This run uses the ASAP7 PDK with modified .lib files. The gates' delay, capacitance and power values were changed, so the results differ from those of the original ASAP7. The other PDK files (.lef, .gds, wire RC) are unchanged.

--- src/rtl/cg_rvarch_sv39_tlb.sv ---
// Fully associative Sv39 TLB (4 KiB fills) with one outstanding miss handed to a page walker.
// Define CG_TLB_PERF_CNT_EN to add hit/miss performance counters.
module cg_rvarch_sv39_tlb #(
    parameter int ENTRIES     = 8,
    parameter int VADDR_WIDTH = 39,
    parameter int PADDR_WIDTH = 56,
    parameter int ATTR_WIDTH  = 11
) (
    input  logic                   i_clk,
    input  logic                   i_rstn,
    input  logic                   i_req_valid,
    input  logic [VADDR_WIDTH-1:0] i_req_vaddr,
    output logic                   o_req_ready,
    output logic                   o_resp_valid,
    output logic [PADDR_WIDTH-1:0] o_resp_paddr,
    output logic [ATTR_WIDTH-1:0]  o_resp_attr,
    output logic                   o_resp_fault,
    input  logic                   i_flush,
    output logic                   o_tlb_miss,
    output logic [VADDR_WIDTH-1:0] o_tlb_miss_vaddr,
    input  logic                   i_ptw_valid,
    input  logic [PADDR_WIDTH-1:0] i_ptw_paddr,
    input  logic [ATTR_WIDTH-1:0]  i_ptw_pte_attr,
    input  logic                   i_page_fault
`ifdef CG_TLB_PERF_CNT_EN
    ,
    output logic [31:0]            o_hit_cnt,
    output logic [31:0]            o_miss_cnt
`endif
);

    // state | meaning
    // IDLE  | accepting requests; hits answered next cycle
    // MISS  | one-cycle miss strobe toward the walker
    // WAIT  | waiting for a walker valid edge or a page fault

    localparam int IDXW = $clog2(ENTRIES);
    localparam int VPNW = VADDR_WIDTH - 12;
    localparam int PPNW = PADDR_WIDTH - 12;

    typedef enum logic [1:0] {IDLE, MISS, WAIT} state_t;

    state_t                state, state_nxt;
    logic [ENTRIES-1:0]    ent_valid;
    logic [VPNW-1:0]       ent_vpn  [ENTRIES];
    logic [PPNW-1:0]       ent_ppn  [ENTRIES];
    logic [ATTR_WIDTH-1:0] ent_attr [ENTRIES];

    logic [IDXW-1:0]        victim_ptr;
    logic [VADDR_WIDTH-1:0] miss_vaddr;
    logic                   ptw_prev;
    logic                   flush_pend;

    logic            hit;
    logic [IDXW-1:0] hit_idx;
    logic            have_free;
    logic [IDXW-1:0] free_idx;
    logic [IDXW-1:0] fill_idx;
    logic            req_ready;
    logic            walk_done;
    logic            walk_fault;
    logic            accept;
    logic            fill_en;
    logic            ptw_edge;

    // Descending scans so the lowest matching / free index wins.
    always_comb begin
        hit       = 1'b0;
        hit_idx   = '0;
        have_free = 1'b0;
        free_idx  = '0;
        for (int i = ENTRIES - 1; i >= 0; i--) begin
            if (ent_valid[i] && (ent_vpn[i] == i_req_vaddr[VADDR_WIDTH-1:12])) begin
                hit     = 1'b1;
                hit_idx = IDXW'(i);
            end
            if (!ent_valid[i]) begin
                have_free = 1'b1;
                free_idx  = IDXW'(i);
            end
        end
    end

    assign fill_idx = have_free ? free_idx : victim_ptr;
    assign ptw_edge = i_ptw_valid && !ptw_prev;

    always_ff @(posedge i_clk or negedge i_rstn) begin
        if (!i_rstn) state <= IDLE;
        else         state <= state_nxt;
    end

    always_comb begin
        state_nxt  = state;
        req_ready  = 1'b0;
        walk_done  = 1'b0;
        walk_fault = 1'b0;
        case (state)
            IDLE: begin
                req_ready = 1'b1;
                if (i_req_valid && !hit) state_nxt = MISS;
            end
            MISS: state_nxt = WAIT;
            WAIT: begin
                if (i_page_fault) begin
                    walk_fault = 1'b1;
                    state_nxt  = IDLE;
                end else if (ptw_edge) begin
                    walk_done = 1'b1;
                    state_nxt = IDLE;
                end
            end
            default: state_nxt = IDLE;
        endcase
    end

    assign accept           = i_req_valid && req_ready;
    assign fill_en          = walk_done && !i_flush && !flush_pend;
    assign o_req_ready      = req_ready;
    assign o_tlb_miss       = (state == MISS);
    assign o_tlb_miss_vaddr = miss_vaddr;

    always_ff @(posedge i_clk or negedge i_rstn) begin
        if (!i_rstn) begin
            ent_valid    <= '0;
            victim_ptr   <= '0;
            miss_vaddr   <= '0;
            ptw_prev     <= 1'b1;
            flush_pend   <= 1'b0;
            o_resp_valid <= 1'b0;
            o_resp_paddr <= '0;
            o_resp_attr  <= '0;
            o_resp_fault <= 1'b0;
        end else begin
            o_resp_valid <= 1'b0;
            ptw_prev     <= i_ptw_valid;
            if (accept && hit) begin
                o_resp_valid <= 1'b1;
                o_resp_paddr <= {ent_ppn[hit_idx], i_req_vaddr[11:0]};
                o_resp_attr  <= ent_attr[hit_idx];
                o_resp_fault <= 1'b0;
            end
            if (accept && !hit) miss_vaddr <= i_req_vaddr;
            if (walk_fault) begin
                o_resp_valid <= 1'b1;
                o_resp_fault <= 1'b1;
            end
            if (walk_done) begin
                o_resp_valid <= 1'b1;
                o_resp_paddr <= i_ptw_paddr;
                o_resp_attr  <= i_ptw_pte_attr;
                o_resp_fault <= 1'b0;
            end
            // A flush while the walk is outstanding makes its result stale for caching.
            if (i_flush && (state != IDLE)) flush_pend <= 1'b1;
            if (walk_done || walk_fault)     flush_pend <= 1'b0;
            if (i_flush) begin
                ent_valid <= '0;
            end else if (fill_en) begin
                ent_valid[fill_idx] <= 1'b1;
            end
            if (fill_en) victim_ptr <= victim_ptr + IDXW'(1);
        end
    end

    always_ff @(posedge i_clk) begin
        if (fill_en) begin
            ent_vpn[fill_idx]  <= miss_vaddr[VADDR_WIDTH-1:12];
            ent_ppn[fill_idx]  <= i_ptw_paddr[PADDR_WIDTH-1:12];
            ent_attr[fill_idx] <= i_ptw_pte_attr;
        end
    end

`ifdef CG_TLB_PERF_CNT_EN
    always_ff @(posedge i_clk or negedge i_rstn) begin
        if (!i_rstn) begin
            o_hit_cnt  <= '0;
            o_miss_cnt <= '0;
        end else if (accept) begin
            if (hit) o_hit_cnt  <= o_hit_cnt + 32'd1;
            else     o_miss_cnt <= o_miss_cnt + 32'd1;
        end
    end
`endif

endmodule
--- config.mk ---
export PLATFORM = asap7
export DESIGN_NAME = cg_rvarch_sv39_tlb
export DESIGN_NICKNAME = d
export VERILOG_FILES = /design/src/rtl/cg_rvarch_sv39_tlb.sv
export SDC_FILE = /design/constraint.sdc
export NUM_CORES = 1
export LEC_CHECK = 0
export BUFFER_PORTS_ARGS = -buffer_cell BUFx3_ASAP7_75t_R
export CORE_MARGIN = 2.5
export CORE_UTILIZATION = 45
export CORNER = TC
export DETAILED_ROUTE_END_ITERATION = 8
export PLACE_DENSITY = 0.72
export SKIP_CTS_REPAIR_TIMING = 1
export SLEW_MARGIN = 20
export SYNTH_ARGS = -nofsm -noshare
export SYNTH_HDL_FRONTEND = slang
export SYNTH_SLANG_ARGS = --single-unit
export TC_NLDM_LIB_FILES = /design/modified/asap7sc7p5t_AO_RVT_TT_nldm_211120.lib /design/modified/asap7sc7p5t_INVBUF_RVT_TT_nldm_220122.lib /design/modified/asap7sc7p5t_OA_RVT_TT_nldm_211120.lib /design/modified/asap7sc7p5t_SIMPLE_RVT_TT_nldm_211120.lib /design/modified/asap7sc7p5t_SEQ_RVT_TT_nldm_220123.lib
--- constraint.sdc ---
# times in ps, capacitances in fF
create_clock -name i_clk -period 438 [get_ports i_clk]
set_input_delay 87.6 -clock i_clk [delete_from_list [all_inputs] [get_ports i_clk]]
set_output_delay 87.6 -clock i_clk [all_outputs]
set_load 2 [all_outputs]
--- asap7_excerpts/config.mk ---
# From asap7/config.mk (excerpt)
# A value set with ?= is a default, which the design's own settings replace.
export DONT_USE_CELLS          = *x1p*_ASAP7* *xp*_ASAP7*
export DONT_USE_CELLS          += SDF* ICG*
export MIN_ROUTING_LAYER       ?= M2
export MIN_CLK_ROUTING_LAYER   ?= M4
export MAX_ROUTING_LAYER       ?= M7
--- asap7_excerpts/tech.lef ---
# From asap7/lef/asap7_tech_1x_201209.lef (excerpt)
LAYER M2
  TYPE ROUTING ;
  DIRECTION HORIZONTAL ;
  WIDTH 0.018 ;
  PITCH 0.045 0.036 ;
END M2
LAYER M3
  TYPE ROUTING ;
  DIRECTION VERTICAL ;
  PITCH 0.036 ;
  WIDTH 0.018 ;
END M3
LAYER M4
  TYPE ROUTING ;
  DIRECTION HORIZONTAL ;
  PITCH 0.048 ;
  WIDTH 0.024 ;
END M4
LAYER M5
  TYPE ROUTING ;
  DIRECTION VERTICAL ;
  PITCH 0.048 ;
  WIDTH 0.024 ;
END M5
LAYER M6
  TYPE ROUTING ;
  DIRECTION HORIZONTAL ;
  PITCH 0.064 ;
  WIDTH 0.032 ;
END M6
LAYER M7
  TYPE ROUTING ;
  DIRECTION VERTICAL ;
  PITCH 0.064 ;
  WIDTH 0.032 ;
  TYPE ROUTING ;
  DIRECTION VERTICAL ;
END M7
# From asap7/lef/asap7sc7p5t_28_R_1x_220121a.lef (excerpt)
SITE asap7sc7p5t
  CLASS CORE ;
  SIZE 0.054 BY 0.270 ;
END asap7sc7p5t
--- asap7_excerpts/setRC.tcl ---
# From asap7/setRC.tcl (excerpt)
# Resistance in kohm and capacitance in fF, per um of wire. Final timing uses extracted values instead.
set_layer_rc -layer M2 -resistance 4.62311E-02 -capacitance 1.84542E-01
set_layer_rc -layer M3 -resistance 3.63251E-02 -capacitance 1.53955E-01
set_layer_rc -layer M4 -resistance 2.03083E-02 -capacitance 1.89434E-01
set_layer_rc -layer M5 -resistance 1.93005E-02 -capacitance 1.71593E-01
set_layer_rc -layer M6 -resistance 1.18619E-02 -capacitance 1.76146E-01
set_layer_rc -layer M7 -resistance 1.25311E-02 -capacitance 1.47030E-01
set_wire_rc -signal -resistance 3.23151E-02 -capacitance 1.73323E-01
set_wire_rc -clock -resistance 5.13971E-02 -capacitance 1.44549E-01
--- asap7_excerpts/modified/cells.lib ---
/* modified .lib (not the original values) */
/* An excerpt, not the whole library; the values are the modified ones that the flow read. It holds,
   for a selection of cell families, the type with the most instances after synthesis of the first
   run. Some cells of the worst setup path after layout of the first run are included. Delay tables
   are given for some arcs of that path, cut to the rows and columns near its slews and loads. Where
   several tables fit an arc's edges, the slowest sets its delay; tables that set no delay on this
   path are left out. The other tables are samples, cut to their first index points. All files have
   the units and conditions of the first. Other cells, attributes and tables are omitted. */
/* /design/modified/asap7sc7p5t_AO_RVT_TT_nldm_211120.lib (modified) */
library (asap7sc7p5t_AO_RVT_TT_nldm_211120) {
  delay_model : table_lookup;
  capacitive_load_unit (1,ff);
  leakage_power_unit : "1pW";
  time_unit : "1ps";
  voltage_unit : "1V";
  nom_voltage : 0.7;
  lu_table_template (delay_template_7x7_x1) {
    variable_1 : input_net_transition;
    variable_2 : total_output_net_capacitance;
  }
  cell (AO21x1_ASAP7_75t_R) {
    area : 0.08748;
    leakage_power () {
      value : 252.373;
    }
    pin (Y) {
      direction : output;
      function : "(A1 * A2) + (B)";
      max_capacitance : 46.08;
      timing () {
        related_pin : "A1";
        timing_sense : positive_unate;
        timing_type : combinational;
        cell_rise (delay_template_7x7_x1) {
          index_1 ("5, 10, 20");
          index_2 ("0.72, 1.44");
          values ( \
            "14.3042, 17.1118", \
            "15.2547, 18.0609", \
            "17.0006, 19.8098" \
          );
        }
      }
    }
    pin (A1) {
      direction : input;
      capacitance : 0.611627;
    }
    pin (A2) {
      direction : input;
      capacitance : 0.627022;
    }
    pin (B) {
      direction : input;
      capacitance : 0.627811;
    }
  }
}
/* /design/modified/asap7sc7p5t_INVBUF_RVT_TT_nldm_220122.lib (modified) */
library (asap7sc7p5t_INVBUF_RVT_TT_nldm_211120) {
  lu_table_template (delay_template_7x7_x1) {
    variable_1 : input_net_transition;
    variable_2 : total_output_net_capacitance;
  }
  cell (BUFx24_ASAP7_75t_R) {
    area : 0.4374;
    pin (Y) {
      direction : output;
      function : "A";
      max_capacitance : 1474.56;
      timing () {
        related_pin : "A";
        timing_sense : positive_unate;
        timing_type : combinational;
        cell_fall (delay_template_7x7_x1) {
          index_1 ("20, 40, 80");
          index_2 ("23.04, 46.08, 92.16");
          values ( \
            "24.4754, 28.3047, 34.9483", \
            "29.8838, 33.72, 40.3722", \
            "38.441, 42.4194, 49.1541" \
          );
        }
      }
    }
    pin (A) {
      direction : input;
      capacitance : 2.42077;
    }
  }
  cell (BUFx2_ASAP7_75t_R) {
    area : 0.0729;
    leakage_power () {
      value : 223.739;
    }
    pin (Y) {
      direction : output;
      function : "A";
      max_capacitance : 92.16;
    }
    pin (A) {
      direction : input;
      capacitance : 0.550307;
    }
  }
  cell (INVx1_ASAP7_75t_R) {
    area : 0.04374;
    leakage_power () {
      value : 69.0644;
    }
    pin (Y) {
      direction : output;
      function : "!A";
      max_capacitance : 46.08;
      timing () {
        related_pin : "A";
        timing_sense : negative_unate;
        timing_type : combinational;
        cell_rise (delay_template_7x7_x1) {
          index_1 ("10, 20, 40, 80");
          index_2 ("1.44, 2.88");
          values ( \
            "8.71193, 12.9847", \
            "11.4514, 15.8735", \
            "15.5239, 21.1771", \
            "21.0925, 29.0555" \
          );
        }
      }
    }
    pin (A) {
      direction : input;
      capacitance : 0.725316;
    }
  }
}
/* /design/modified/asap7sc7p5t_OA_RVT_TT_nldm_211120.lib (modified) */
library (asap7sc7p5t_OA_RVT_TT_nldm_211120) {
  lu_table_template (delay_template_7x7_x1) {
    variable_1 : input_net_transition;
    variable_2 : total_output_net_capacitance;
  }
  power_lut_template (power_template_7x7_x1) {
    variable_1 : input_transition_time;
    variable_2 : total_output_net_capacitance;
  }
  cell (OA21x2_ASAP7_75t_R) {
    area : 0.10206;
    leakage_power () {
      value : 320.08;
    }
    pin (Y) {
      direction : output;
      function : "(A1 * B) + (A2 * B)";
      max_capacitance : 92.16;
      timing () {
        related_pin : "B";
        timing_sense : positive_unate;
        timing_type : combinational;
        when : "(A1 * !A2)";
        cell_rise (delay_template_7x7_x1) {
          index_1 ("10, 20, 40, 80");
          index_2 ("1.44, 2.88");
          values ( \
            "18.3549, 21.2957", \
            "20.1859, 23.122", \
            "23.4362, 26.4079", \
            "28.3142, 31.3668" \
          );
        }
      }
      internal_power () {
        related_pin : "B";
        when : "(!A1 * A2)";
        rise_power (power_template_7x7_x1) {
          index_1 ("5, 10, 20");
          index_2 ("1.44, 2.88, 5.76");
          values ( \
            "0.0978302, 0.102558, 0.107354", \
            "0.0957446, 0.10033, 0.105249", \
            "0.0933877, 0.0955103, 0.100853" \
          );
        }
      }
    }
    pin (A1) {
      direction : input;
      capacitance : 0.693355;
    }
    pin (A2) {
      direction : input;
      capacitance : 0.731114;
    }
    pin (B) {
      direction : input;
      capacitance : 0.715817;
    }
  }
}
/* /design/modified/asap7sc7p5t_SIMPLE_RVT_TT_nldm_211120.lib (modified) */
library (asap7sc7p5t_SIMPLE_RVT_TT_nldm_211120) {
  lu_table_template (delay_template_7x7_x1) {
    variable_1 : input_net_transition;
    variable_2 : total_output_net_capacitance;
  }
  power_lut_template (power_template_7x7_x1) {
    variable_1 : input_transition_time;
    variable_2 : total_output_net_capacitance;
  }
  cell (AND2x2_ASAP7_75t_R) {
    area : 0.08748;
    leakage_power () {
      value : 283.096;
    }
    pin (Y) {
      direction : output;
      function : "(A * B)";
      max_capacitance : 92.16;
    }
    pin (A) {
      direction : input;
      capacitance : 0.550992;
    }
    pin (B) {
      direction : input;
      capacitance : 0.600007;
    }
  }
  cell (AND3x1_ASAP7_75t_R) {
    area : 0.08748;
    pin (Y) {
      direction : output;
      function : "(A * B * C)";
      max_capacitance : 46.08;
      timing () {
        related_pin : "C";
        timing_sense : positive_unate;
        timing_type : combinational;
        cell_rise (delay_template_7x7_x1) {
          index_1 ("20, 40, 80");
          index_2 ("1.44, 2.88, 5.76, 11.52, 23.04");
          values ( \
            "31.8521, 38.7488, 51.3833, 75.8468, 124.461", \
            "35.0551, 42.0554, 54.751, 79.242, 127.853", \
            "39.8966, 47.027, 59.9814, 84.5539, 133.197" \
          );
        }
      }
    }
    pin (A) {
      direction : input;
      capacitance : 0.672321;
    }
    pin (B) {
      direction : input;
      capacitance : 0.630437;
    }
    pin (C) {
      direction : input;
      capacitance : 0.629611;
    }
  }
  cell (NAND2x1_ASAP7_75t_R) {
    area : 0.08748;
    leakage_power () {
      value : 184.296;
    }
    pin (Y) {
      direction : output;
      function : "(!A) + (!B)";
      max_capacitance : 46.08;
      timing () {
        related_pin : "B";
        timing_sense : negative_unate;
        timing_type : combinational;
        cell_fall (delay_template_7x7_x1) {
          index_1 ("20, 40, 80, 160");
          index_2 ("2.88, 5.76");
          values ( \
            "17.2133, 25.206", \
            "22.4721, 31.7721", \
            "29.1198, 41.7596", \
            "37.3112, 54.6188" \
          );
        }
      }
      internal_power () {
        related_pin : "B";
        rise_power (power_template_7x7_x1) {
          index_1 ("5, 10");
          index_2 ("0.72, 1.44");
          values ( \
            "0.151238, 0.157254", \
            "0.145288, 0.150002" \
          );
        }
      }
    }
    pin (A) {
      direction : input;
      capacitance : 0.81195;
    }
    pin (B) {
      direction : input;
      capacitance : 0.812071;
    }
  }
  cell (NOR2x1_ASAP7_75t_R) {
    area : 0.08748;
    leakage_power () {
      value : 121.453;
    }
    pin (Y) {
      direction : output;
      function : "(!A * !B)";
      max_capacitance : 46.08;
      timing () {
        related_pin : "A";
        timing_sense : negative_unate;
        timing_type : combinational;
        cell_rise (delay_template_7x7_x1) {
          index_1 ("5, 10");
          index_2 ("0.72, 1.44, 2.88");
          values ( \
            "8.64141, 11.2537, 16.3999", \
            "10.0414, 12.6743, 17.8473" \
          );
        }
      }
    }
    pin (A) {
      direction : input;
      capacitance : 1.19162;
    }
    pin (B) {
      direction : input;
      capacitance : 1.21044;
    }
  }
  cell (OR3x1_ASAP7_75t_R) {
    area : 0.08748;
    leakage_power () {
      value : 114.592;
    }
    pin (Y) {
      direction : output;
      function : "(A) + (B) + (C)";
      max_capacitance : 46.08;
      timing () {
        related_pin : "A";
        timing_sense : positive_unate;
        timing_type : combinational;
        cell_rise (delay_template_7x7_x1) {
          index_1 ("5, 10, 20");
          index_2 ("0.72, 1.44, 2.88");
          values ( \
            "10.9099, 13.4193, 18.1882", \
            "12.2839, 14.7886, 19.565", \
            "14.6414, 17.1522, 21.9339" \
          );
        }
      }
    }
    pin (A) {
      direction : input;
      capacitance : 0.615169;
    }
    pin (B) {
      direction : input;
      capacitance : 0.575184;
    }
    pin (C) {
      direction : input;
      capacitance : 0.575482;
    }
  }
  cell (TIEHIx1_ASAP7_75t_R) {
    area : 0.04374;
    leakage_power () {
      value : 1.25387;
    }
    pin (H) {
      direction : output;
      function : "1";
    }
  }
  cell (XNOR2x2_ASAP7_75t_R) {
    area : 0.16038;
    leakage_power () {
      value : 229.441;
    }
    pin (Y) {
      direction : output;
      function : "(A * B) + (!A * !B)";
      max_capacitance : 92.16;
      timing () {
        related_pin : "A";
        timing_sense : positive_unate;
        timing_type : combinational;
        when : "B";
        cell_rise (delay_template_7x7_x1) {
          index_1 ("5, 10, 20");
          index_2 ("1.44, 2.88");
          values ( \
            "18.3222, 21.4143", \
            "19.2882, 22.3799", \
            "21.1692, 24.2507" \
          );
        }
      }
    }
    pin (A) {
      direction : input;
      capacitance : 0.826757;
    }
    pin (B) {
      direction : input;
      capacitance : 0.799296;
    }
  }
}
/* /design/modified/asap7sc7p5t_SEQ_RVT_TT_nldm_220123.lib (modified) */
library (asap7sc7p5t_SEQ_RVT_TT_nldm_220123) {
  lu_table_template (delay_template_7x7) {
    variable_1 : input_net_transition;
    variable_2 : total_output_net_capacitance;
  }
  power_lut_template (passive_power_template_7x1) {
    variable_1 : input_transition_time;
  }
  cell (DFFASRHQNx1_ASAP7_75t_R) {
    area : 0.37908;
    pin (QN) {
      direction : output;
      function : "IQN";
      max_capacitance : 46.08;
      timing () {
        related_pin : "CLK";
        timing_sense : non_unate;
        timing_type : rising_edge;
        cell_fall (delay_template_7x7) {
          index_1 ("10, 20, 40");
          index_2 ("0.72, 1.44");
          values ( \
            "47.0042, 52.0764", \
            "49.9251, 54.9987", \
            "54.8476, 59.9273" \
          );
        }
      }
    }
    pin (CLK) {
      direction : input;
      capacitance : 0.435125;
    }
    pin (D) {
      direction : input;
      capacitance : 0.527978;
    }
    pin (RESETN) {
      direction : input;
      capacitance : 0.695403;
    }
    pin (SETN) {
      direction : input;
      capacitance : 1.01468;
    }
    ff (IQN,IQNN) {
      clear : "!SETN";
      clocked_on : "CLK";
      next_state : "!D";
      preset : "!RESETN";
    }
  }
  cell (DFFHQNx1_ASAP7_75t_R) {
    area : 0.2916;
    leakage_power () {
      value : 222.845;
    }
    pin (QN) {
      direction : output;
      function : "IQN";
      max_capacitance : 46.08;
    }
    pin (CLK) {
      direction : input;
      capacitance : 0.446252;
      internal_power () {
        when : "(!D * !QN)";
        fall_power (passive_power_template_7x1) {
          index_1 ("5, 10, 20");
          values ( \
            "0.31561, 0.313723, 0.310478" \
          );
        }
      }
    }
    pin (D) {
      direction : input;
      capacitance : 0.525293;
    }
    ff (IQN,IQNN) {
      clocked_on : "CLK";
      next_state : "!D";
    }
  }
}
The following results are with the modified .lib, not the original.
Use of the excerpt's cells after synthesis of the first run
{ "synth_cell_usage": {"columns": ["cell_type", "count", "total_area_um2"], "rows": [
  ["OA21x2", 734, 74.912],
  ["NAND2x1", 693, 60.624],
  ["DFFHQNx1", 656, 191.290],
  ["BUFx2", 315, 22.964],
  ["AO21x1", 207, 18.108],
  ["INVx1", 135, 5.905],
  ["DFFASRHQNx1", 123, 46.627],
  ["XNOR2x2", 91, 14.595],
  ["OR3x1", 91, 7.961],
  ["AND2x2", 72, 6.299],
  ["NOR2x1", 72, 6.299],
  ["AND3x1", 46, 4.024],
  ["TIEHIx1", 1, 0.044],
  ["types not in the excerpt (29)", 751, 94.639],
  ["total", 3987, 554.288]
]} }

Cell delays on the worst setup path of the routed design of the first run
Extracted parasitics: loads include the wires, and delays are computed at the effective capacitance, not at the whole load.
{ "layout_launch": {"path_kind": "register to register", "launch_clock_arrival_ps": 75.4} }
{ "layout_arcs": {"columns": ["cell_type", "pins", "edge_in_out", "wire_delay_in_ps", "input_slew_ps", "load_fF", "cell_delay_ps"], "rows": [
  ["DFFASRHQNx1", "CLK -> QN", "rise -> fall", 0.0, 12.1, 1.38, 52.2],
  ["INVx1", "A -> Y", "fall -> rise", 0.1, 23.5, 2.75, 16.2],
  ["AND3x1", "A -> Y", "rise -> rise", 0.3, 22.2, 1.50, 32.7],
  ["AND3x1", "C -> Y", "rise -> rise", 0.1, 21.4, 3.35, 40.7],
  ["AND3x1", "C -> Y", "rise -> rise", 0.8, 38.6, 4.36, 47.9],
  ["AND3x1", "C -> Y", "rise -> rise", 0.9, 48.6, 5.93, 55.7],
  ["NAND2x1", "B -> Y", "rise -> fall", 1.7, 64.1, 3.96, 30.6],
  ["BUFx24", "A -> Y", "fall -> fall", 0.3, 39.4, 61.91, 27.3],
  ["NAND2x1", "B -> Y", "fall -> rise", 46.3, 146.6, 0.92, 33.2],
  ["OA21x2", "B -> Y", "rise -> rise", 0.1, 35.8, 0.61, 21.0]
]} }
{ "layout_capture": {"t_arrival_ps": 483.6, "required_time_ps": 498.1, "path_slack_ps": 14.5} }

The following results are with the modified .lib, not the original.
==> results.py, run 1 <==
metrics = {
    "synthesis": {
        "ys_seq_elements": 779,
        "synth_ff_type": "DFFHQNx1",
        "synth.distinct_cells": 42,
        "synthesis.area_um2": 554.3,
        "avgSynthCellArea_um2": 0.1390,
        "synth_top_area_share_pct": 34.51,
        "syn_inst": 3987,
        "synth_top_area_cell": "DFFHQNx1",
        "yosys_warnings": 1,
        "ys_seq_area_share_pct": 42.92,
        "synthArstFlopShare_pct": 15.79,
        "synth_top_cells_by_area": "DFFHQNx1 (35%), OA21x2 (14%), NAND2x1 (11%)",
    },
    "flow_run": {
        "cap_violations": 0,
    },
    "clock_network": {
        "ctsRootBufferMaster": "BUFx8",
        "cts_tree": "done",
        "cts.path.max_buffers": 3,
        "clk_latency_ps": 79,
        "cts_buffers": 43,
        "numClockSinks": 779,
        "clkTransAtPathRegs_ps": 12,
        "cts.htree.levels": 2,
    },
    "status": {
        "status": "completed",
    },
    "placed_design": {
        "dp_slack_ps": -5.373,
        "place.port_buffers": 221,
        "gp_congestion": 0.6188,
        "place_hpwl_um": 10080,
    },
    "worst_setup_path": {
        "worst-r2r-setup-slack_ps": 15,
        "required_ps": 498,
        "arrival_ps": 484,
        "cp_max_fo": 64,
        "worst_setup_path_end_kind": "flip-flop",
        "path_class": "flip-flop to flip-flop",
        "worstReg2RegEnd": "ent_ppn[6][12]",
        "r2r_start": "state[1]",
        "r2r_cells": 9,
        "start_kind": "flip-flop",
    },
    "timing": {
        "hold_viol": 0,
        "fin_crit_sh_pct": 96.69,
        "max_slew_margin_pct": 24.82,
        "fin_ws_ps": 14.51,
        "fin_crit_ps": 423.5,
        "setup_viol": 0,
        "rsz0062_at_grt": "false",
        "skew_ps": 10.87,
        "maxSlewViolCount": 0,
        "fmax_mhz": 2361,
        "tightest_slew_ps": 240.6,
    },
    "global_routing": {
        "grt_pass1_vias": 33080,
        "grt_usage_pct": 10.20,
        "grt_first_pass_wirelength_um": 20610,
        "grt_max_degree": 119,
        "overflow": 0,
    },
    "routing": {
        "wl_per_cell_um": 3.059,
        "drt_iter0_drc": 846,
        "avgViaCountPerCell": 8.269,
        "num_vias": 38200,
        "drc": 0,
        "drt_pass1_iterations": 4,
        "finalWirelength_um": 14130,
        "ant_nets": 0,
    },
    "cells_and_area": {
        "final_core_util_pct": 49.82,
        "final_nets": 4374,
        "antennaDiodeCount": 0,
        "area_growth_pct": 9.717,
        "mostFrequentLayoutCell": "OA21x2",
        "drive_gt1_share_pct": 38.00,
        "fillCellCount": 5939,
        "final_cell_mix": "OA21x2 (734), NAND2x1 (693), DFFHQNx1 (656)",
    },
    "hold_path": {
        "hp-start": "i_ptw_valid",
        "min_path_type": "primary input to flip-flop",
        "min_to": "ptw_prev",
        "min_path_cells": 1,
    },
    "pwr": {
        "power.total_mw": 3.965,
        "leakagePower_nw": 964.1,
        "peakVddDrop_uv": 3085,
        "power_density_nw_per_um2": 6520,
    },
    "floorplan": {
        "die_h_um": 40.10,
        "start_util_pct": 45.41,
        "rows": 129,
        "dieArea_um2": 1608,
        "fp.coreArea_um2": 1221,
        "pin_count": 222,
        "die_w_um": 40.10,
    },
}
state kept, by name (all words and copies together), names as in the netlist:
signal,count
o_resp_attr,11
ent_ppn,352
o_resp_fault,1
ent_vpn,216
ent_valid,8
o_resp_valid,1
state,2
ent_attr,88
o_tlb_miss_vaddr,39
victim_ptr,3
flush_pend,1
ptw_prev,1
o_resp_paddr,56
report_power, final:
group          internal (mW)  switching [mW]
Combinational          0.470           0.706
Clock                  0.564           0.750
Sequential              1.34           0.137
per-layer routing:
layer	GRT usage [%]	vias to the layer above	wire length [um]
M4	2.445	313	1561
M6	0	0	0
M7	0	-	0
M3	21.06	2401	6924
M5	2.798	0	591
M2	23.22	21500	5054
M1	-	13990	-
metrics by stage:
stage,setup TNS [ps],hold WS [ps],instances,cell area [um2]
finish,0,12.40,4620,608.1
global route,0,2.778,4620,608.1
CTS,0,2.780,4620,608.1
detailed placement,-119.0,54.74,4540,589.6
global placement,-61.69,54.90,4540,589.6
floorplan,0,53.91,4109,559.6
worst max-delay path, stage by stage, from the launching register on:
cell and delay, ps:
DFFASRHQNx1 52, INVx1 16, AND3x1 33, AND3x1 41
AND3x1 48, AND3x1 56, NAND2x1 31, BUFx24 27
NAND2x1 33, OA21x2 21
cells by family (layout without fill, tap and decap cells):
logic type      Yosys count  in the layout  share of synthesized area (%)
compound gates         1363           1363                          26.63
xor+xnor                184            184                          5.348
buf+inv                 496            684                          6.066
flops                   779            779                          42.92
other cells               1            123                       0.007891
simple gates           1164           1164                          19.02
final cells by class:
| cell class | count | area [um2] | share of cell area, % |
|---|---|---|---|
| Tap cell | 323 | 9.419 | 1.549 |
| Clock inverter | 17 | 2.304 | 0.3788 |
| Inverter | 135 | 5.905 | 0.9710 |
| Clock buffer | 63 | 16.26 | 2.673 |
| Tie cell | 123 | 5.380 | 0.8847 |
| Multi-Input combinational cell | 2711 | 282.7 | 46.49 |
| Timing Repair Buffer | 469 | 48.26 | 7.936 |
| Sequential cell | 779 | 237.9 | 39.12 |
Yosys cell counts, types with 9 or more instances:
master         n
INVx1        135
OR5x1         21
NOR2x1        72
AND2x2        72
DFFASRHQNx1  123
AND3x1        46
NAND3x1        9
OR4x1         50
XNOR2x2       91
AOI211x1      31
BUFx3         30
BUFx6f         9
OR2x2         51
AND4x1        40
BUFx2        315
OA21x2       734
NAND2x1      693
AO221x1       25
OAI21x1       44
OAI22x1       10
OR3x1         91
NOR3x1         9
XOR2x2        84
AO22x1       131
AOI21x1      127
DFFHQNx1     656
AO21x1       207
OA211x2       37
worst max path at each step:
stage / from / endpoint / slack, ps / depth (start not counted)
CTS: ent_vpn[4][21] / o_resp_paddr[19] / 32 / 12
global placement: i_req_vaddr[34] / o_resp_paddr[26] / -4 / 13
detailed placement: i_req_vaddr[34] / o_resp_paddr[52] / -5 / 14
floorplan: i_req_vaddr[19] / o_resp_paddr[23] / 15 / 14
global route: state[1] / ent_ppn[6][13] / 1 / 9
finish: state[1] / ent_ppn[6][12] / 15 / 9
(Power assumes the default switching activity.)
==> run 2, diff against run 1 <==
--- a/config.mk
+++ b/config.mk
@@ -6,6 +6,7 @@
 export NUM_CORES = 1
 export LEC_CHECK = 0
 export BUFFER_PORTS_ARGS = -buffer_cell BUFx3_ASAP7_75t_R
+export CORE_ASPECT_RATIO = 0.6
 export CORE_MARGIN = 2.5
 export CORE_UTILIZATION = 45
 export CORNER = TC
The following results are with the modified .lib, not the original.
==> results.py, run 2 (same netlist as run 1, synthesis figures left out) <==
metrics = {
    "routing": {
        "ant_nets": 0,
        "drt_pass1_iterations": 4,
        "wl_m3_um": 5892,
        "num_vias": 39750,
        "wl_m2_um": 6274,
        "wl_per_cell_um": 3.308,
        "drc": 0,
        "routed.top_layer": "M6",
        "wl_m4_um": 2641,
        "drt_iter0_drc": 995,
        "finalWirelength_um": 15160,
        "avgViaCountPerCell": 8.674,
    },
    "clock_network": {
        "clkTransAtPathRegs_ps": 14,
        "numClockSinks": 779,
        "cts.htree.levels": 2,
        "clk_latency_ps": 70,
        "cts.path.max_buffers": 3,
        "cts_buffers": 38,
        "cts_tree": "done",
        "ctsRootBufferMaster": "BUFx16f",
    },
    "worst_setup_path": {
        "worstReg2RegEnd": "o_resp_paddr[9]",
        "critical_path_depth": 9,
        "crit_family": "simple AND/OR/NAND/NOR gates",
        "required_ps": 483,
        "worst-r2r-setup-slack_ps": 27,
        "path_class": "flip-flop to flip-flop",
        "startpoint": "ent_vpn[2][26]",
        "slowest_stage": "AND5x1",
        "r2r_cells": 9,
        "crit_buf_inv": 1,
        "start_kind": "flip-flop",
        "slowest_delay_ps": 54,
        "worstPathCellList": "XOR2x2 > AND4x1 > AND5x1 > AO33x2 > OR3x1 > OA211x2 > BUFx10 > AO22x1 > AO21x1",
        "cp_max_fo": 59,
        "worst_setup_path_end_kind": "flip-flop",
        "arrival_ps": 457,
        "r2r_start": "ent_vpn[2][26]",
    },
    "pwr": {
        "power.total_mw": 4.090,
        "pwr-share-clk_pct": 34.9,
        "p_switching_mw": 1.605,
        "power_frac_seq_pct": 36.0,
        "power_density_nw_per_um2": 6684,
        "peakVddDrop_uv": 3328,
        "leakagePower_nw": 985.4,
        "swShare_pct": 39.25,
        "power.internal_mw": 2.484,
        "p_comb_share_pct": 29.1,
    },
    "timing": {
        "fin_crit_sh_pct": 93.92,
        "tightest_slew_ps": 165.8,
        "max_slew_margin_pct": 48.20,
        "skew_ps": 10.99,
        "setup_viol": 0,
        "maxSlewViolCount": 0,
        "rsz0062_at_grt": "false",
        "fin_crit_ps": 411.4,
        "hold_viol": 0,
        "fmax_mhz": 2431,
    },
    "hold_path": {
        "min_to": "ptw_prev",
        "hp-start": "i_ptw_valid",
        "min_path_type": "primary input to flip-flop",
        "min_path_cells": 1,
    },
    "cells_and_area": {
        "instances_no_fill": 4582,
        "mostFrequentLayoutCell": "OA21x2",
        "reg_top3": "ent_ppn: 352 flops, ent_vpn: 216 flops, ent_attr: 88 flops",
        "drive_gt1_share_pct": 38.53,
        "final_cell_mix": "OA21x2 (734), NAND2x1 (693), DFFHQNx1 (656)",
        "final_core_util_pct": 50.59,
        "largest_register_ffs": 352,
        "fin_area_um2": 611.9,
        "final_nets": 4416,
        "area_growth_pct": 10.39,
        "largest-register": "ent_ppn",
        "antennaDiodeCount": 0,
    },
    "flow_run": {
        "cap_violations": 0,
    },
    "global_routing": {
        "overflow": 0,
        "grt_first_pass_wirelength_um": 21580,
        "grt_pass1_vias": 32830,
        "grt_max_degree": 67,
        "grt_usage_pct": 10.74,
    },
    "placed_design": {
        "place.port_buffers": 221,
        "gp_congestion": 0.6475,
        "place_hpwl_um": 10940,
        "dpl-instance-area_um2": 591.6,
        "placed_cells": 4512,
    },
    "floorplan": {
        "pin_count": 222,
        "start_util_pct": 45.82,
        "die_h_um": 32.19,
        "dieArea_um2": 1619,
        "fp.coreArea_um2": 1210,
        "rows": 99,
        "die_w_um": 50.31,
    },
    "status": {
        "status": "completed",
    },
}
run 2: cell count changes in the layout (fill, tap and decap cells not counted), sizes merged:
cell     change
INV          +3
CKINVDC      -2
BUF         +36
run 2: final cells by class:
class                   count  area [um2]
fillers                  5713       597.7
multi-input cells        2711       282.7
flip-flops and latches    779       237.9
repair buffers            516       52.43
clock buffers              52       18.33
well taps                 248       7.232
inverters                 135       5.905
tie cells                 123       5.380
clock inverters            18       1.983
run 2: stage by stage:
step / hold slack, ps / TNS [ps] / worst slack, ps
finish: 22.87 / 0 / 26.63
global placement: 54.39 / -141.4 / -8.232
floorplan: 53.91 / 0 / 14.75
CTS: 16.34 / 0 / 43.33
detailed placement: 54.70 / -212.4 / -8.745
global route: 17.63 / 0 / 10.59
run 2: how the worst max path moves through the flow:
stage / to
4_1_cts: o_resp_paddr[50]
5_1_grt: ent_vpn[3][26]
3_3_place_gp: o_resp_paddr[14]
3_5_place_dp: o_resp_paddr[32]
2_1_floorplan: o_resp_paddr[23]
6_report: o_resp_paddr[9]
run 2: power by group through the flow:
stage / clock network (mW) / logic, mW / registers (mW)
CTS: 1.43 / 1.20 / 1.47
global placement: 0 / 1.19 / 1.50
floorplan: 0 / 0.799 / 1.48
finish: 1.43 / 1.19 / 1.47
detailed placement: 0 / 1.19 / 1.50
global route: 1.49 / 1.26 / 1.48
run 2: routing by layer:
layer	up-vias	global-route usage (%)
M5	10	1.538
M2	22270	28.92
M6	0	0
M7	-	0
M4	266	5.434
M3	3134	17.25
M1	14070	-
==> run 3, diff against run 2 <==
--- a/config.mk
+++ b/config.mk
@@ -6,12 +6,14 @@
 export NUM_CORES = 1
 export LEC_CHECK = 0
 export BUFFER_PORTS_ARGS = -buffer_cell BUFx3_ASAP7_75t_R
+export CELL_PAD_IN_SITES_DETAIL_PLACEMENT = 1
+export CELL_PAD_IN_SITES_GLOBAL_PLACEMENT = 2
 export CORE_ASPECT_RATIO = 0.6
 export CORE_MARGIN = 2.5
-export CORE_UTILIZATION = 45
+export CORE_UTILIZATION = 42
 export CORNER = TC
 export DETAILED_ROUTE_END_ITERATION = 8
-export PLACE_DENSITY = 0.72
+export PLACE_DENSITY = 0.9
 export SKIP_CTS_REPAIR_TIMING = 1
 export SLEW_MARGIN = 20
 export SYNTH_ARGS = -nofsm -noshare
The following results are with the modified .lib, not the original.
==> results.py, run 3 (same netlist as run 1, synthesis figures left out) <==
metrics = {
    "floorplan": {
        "die_w_um": 51.90,
        "pin_count": 222,
        "rows": 103,
        "dieArea_um2": 1720,
        "fp.coreArea_um2": 1302,
        "die_h_um": 33.14,
        "start_util_pct": 42.57,
    },
    "clock_network": {
        "clkTransAtPathRegs_ps": 13,
        "ctsRootBufferMaster": "BUFx16f",
        "cts.path.max_buffers": 3,
        "cts_buffers": 39,
        "numClockSinks": 779,
        "clk_latency_ps": 70,
        "cts_tree": "done",
        "cts.htree.levels": 2,
    },
    "placed_design": {
        "place.port_buffers": 221,
        "gp_congestion": 0.6445,
        "placed_cells": 4541,
        "dp_slack_ps": -15.29,
        "place_hpwl_um": 12080,
    },
    "worst_setup_path": {
        "path_class": "flip-flop to flip-flop",
        "slowest_delay_ps": 64,
        "arrival_ps": 485,
        "crit_buf_inv": 2,
        "worstPathCellList": "AND2x2 > OR5x1 > OR4x1 > OA33x2 > AO21x1 > BUFx6f > NAND2x2 > BUFx6f > AOI211x1 > OA211x2 > AO21x1 > AO21x1",
        "slowest_stage": "DFFHQNx1",
        "worst_setup_path_end_kind": "flip-flop",
        "required_ps": 496,
        "crit_family": "compound AO/OA/AOI/OAI gates",
        "cp_max_fo": 20,
        "start_kind": "flip-flop",
        "cp_common_cell": "AO21x1",
    },
    "timing": {
        "fin_crit_ps": 427.2,
        "rsz0062_at_grt": "false",
        "tightest_slew_ps": 243.8,
        "setup_viol": 0,
        "fmax_mhz": 2341,
        "maxSlewViolCount": 0,
        "fin_crit_sh_pct": 97.54,
        "max_slew_margin_pct": 23.80,
        "hold_viol": 0,
        "fin_ws_ps": 10.77,
        "skew_ps": 11.39,
    },
    "cells_and_area": {
        "mostFrequentLayoutCell": "OA21x2",
        "area_growth_pct": 10.98,
        "largest-register": "ent_ppn",
        "final_nets": 4436,
        "largest_register_ffs": 352,
        "final_core_util_pct": 47.25,
        "antennaDiodeCount": 0,
        "instances_no_fill": 4613,
        "drive_gt1_share_pct": 38.83,
        "final_cell_mix": "OA21x2 (734), NAND2x1 (693), DFFHQNx1 (656)",
        "reg_top3": "ent_ppn: 352 flops, ent_vpn: 216 flops, ent_attr: 88 flops",
    },
    "pwr": {
        "p_comb_share_pct": 29.0,
        "p_switching_mw": 1.626,
        "power.total_mw": 4.154,
        "pwr-share-clk_pct": 35.6,
        "power_density_nw_per_um2": 6752,
        "swShare_pct": 39.15,
        "power_frac_seq_pct": 35.4,
        "peakVddDrop_uv": 4208,
        "power.internal_mw": 2.526,
        "leakagePower_nw": 992.7,
    },
    "routing": {
        "avgViaCountPerCell": 8.731,
        "finalWirelength_um": 16500,
        "num_vias": 40280,
        "ant_nets": 0,
        "drt_iter0_drc": 864,
        "drt_pass1_iterations": 4,
        "wl_per_cell_um": 3.577,
        "drc": 0,
    },
    "global_routing": {
        "overflow": 0,
        "grt_max_degree": 72,
        "grt_usage_pct": 11.02,
        "grt_pass1_vias": 34800,
        "grt_first_pass_wirelength_um": 23330,
    },
    "hold_path": {
        "min_path_type": "primary input to flip-flop",
    },
    "status": {
        "status": "completed",
    },
    "flow_run": {
        "cap_violations": 0,
    },
}
run 3: changes by cell type in the layout (fill, tap and decap cells not counted), moves of 2 or more:
cell	change
BUFx3	+11
INVx3	-4
BUFx6f	+10
BUFx8	+2
run 3: final timing paths:
kind	startpoint	to	slack, ps	depth (start not counted)
max	ent_vpn[4][21]	o_resp_paddr[47]	11	12
min	i_ptw_valid	ptw_prev	21	1
max reg2reg	ent_vpn[4][21]	o_resp_paddr[47]	11	12
min reg2reg	ent_ppn[7][35]	ent_ppn[7][35]	55	2
max in group asynchronous	i_rstn	o_tlb_miss_vaddr[19]	307	2
min in group asynchronous	i_rstn	o_resp_paddr[24]	37	1
run 3: layer usage:
layer | share of wire, % | wire length [um] | global-route usage (%) | vias to the layer above
M7 | 0 | 0 | 0 | -
M6 | 0.018 | 3 | 0 | 0
M5 | 2.5 | 406 | 1.716 | 6
M4 | 16 | 2720 | 5.704 | 321
M3 | 39 | 6496 | 18.12 | 2882
M2 | 42 | 6876 | 28.94 | 22960
M1 | - | - | - | 14110
run 3: worst reg2reg max path, stage by stage (launching register included):
cell	delay, ps
DFFHQNx1	64
AND2x2	39
OR5x1	41
OR4x1	39
OA33x2	44
AO21x1	32
BUFx6f	17
NAND2x2	15
BUFx6f	19
AOI211x1	44
OA211x2	28
AO21x1	20
AO21x1	17
run 3: power by group through the flow:
stage | clock (mW) | combinational [mW] | sequential (mW)
5_1_grt | 1.54 | 1.27 | 1.48
3_5_place_dp | 0 | 1.21 | 1.50
6_report | 1.48 | 1.20 | 1.47
2_1_floorplan | 0 | 0.799 | 1.48
3_3_place_gp | 0 | 1.20 | 1.50
4_1_cts | 1.48 | 1.22 | 1.48
run 3: per-stage QoR:
stage / hold slack (ps) / TNS, ps / area (um2)
3_3_place_gp: 54.83 / -364.5 / 593.6
3_5_place_dp: 54.91 / -548.9 / 593.6
4_1_cts: 9.258 / 0 / 615.2
2_1_floorplan: 53.91 / 0 / 559.6
6_report: 20.96 / 0 / 615.2
5_1_grt: 14.93 / 0 / 615.2
run 3: area by class of cell:
| cell class | instances | area, um2 |
|---|---|---|
| well taps | 258 | 7.523 |
| clock inverters | 15 | 1.939 |
| clock buffers | 57 | 19.60 |
| fillers | 7959 | 686.8 |
| inverters | 135 | 5.905 |
| multi-input cells | 2711 | 282.7 |
| tie cells | 123 | 5.380 |
| flip-flops and latches | 779 | 237.9 |
| repair buffers | 535 | 54.21 |
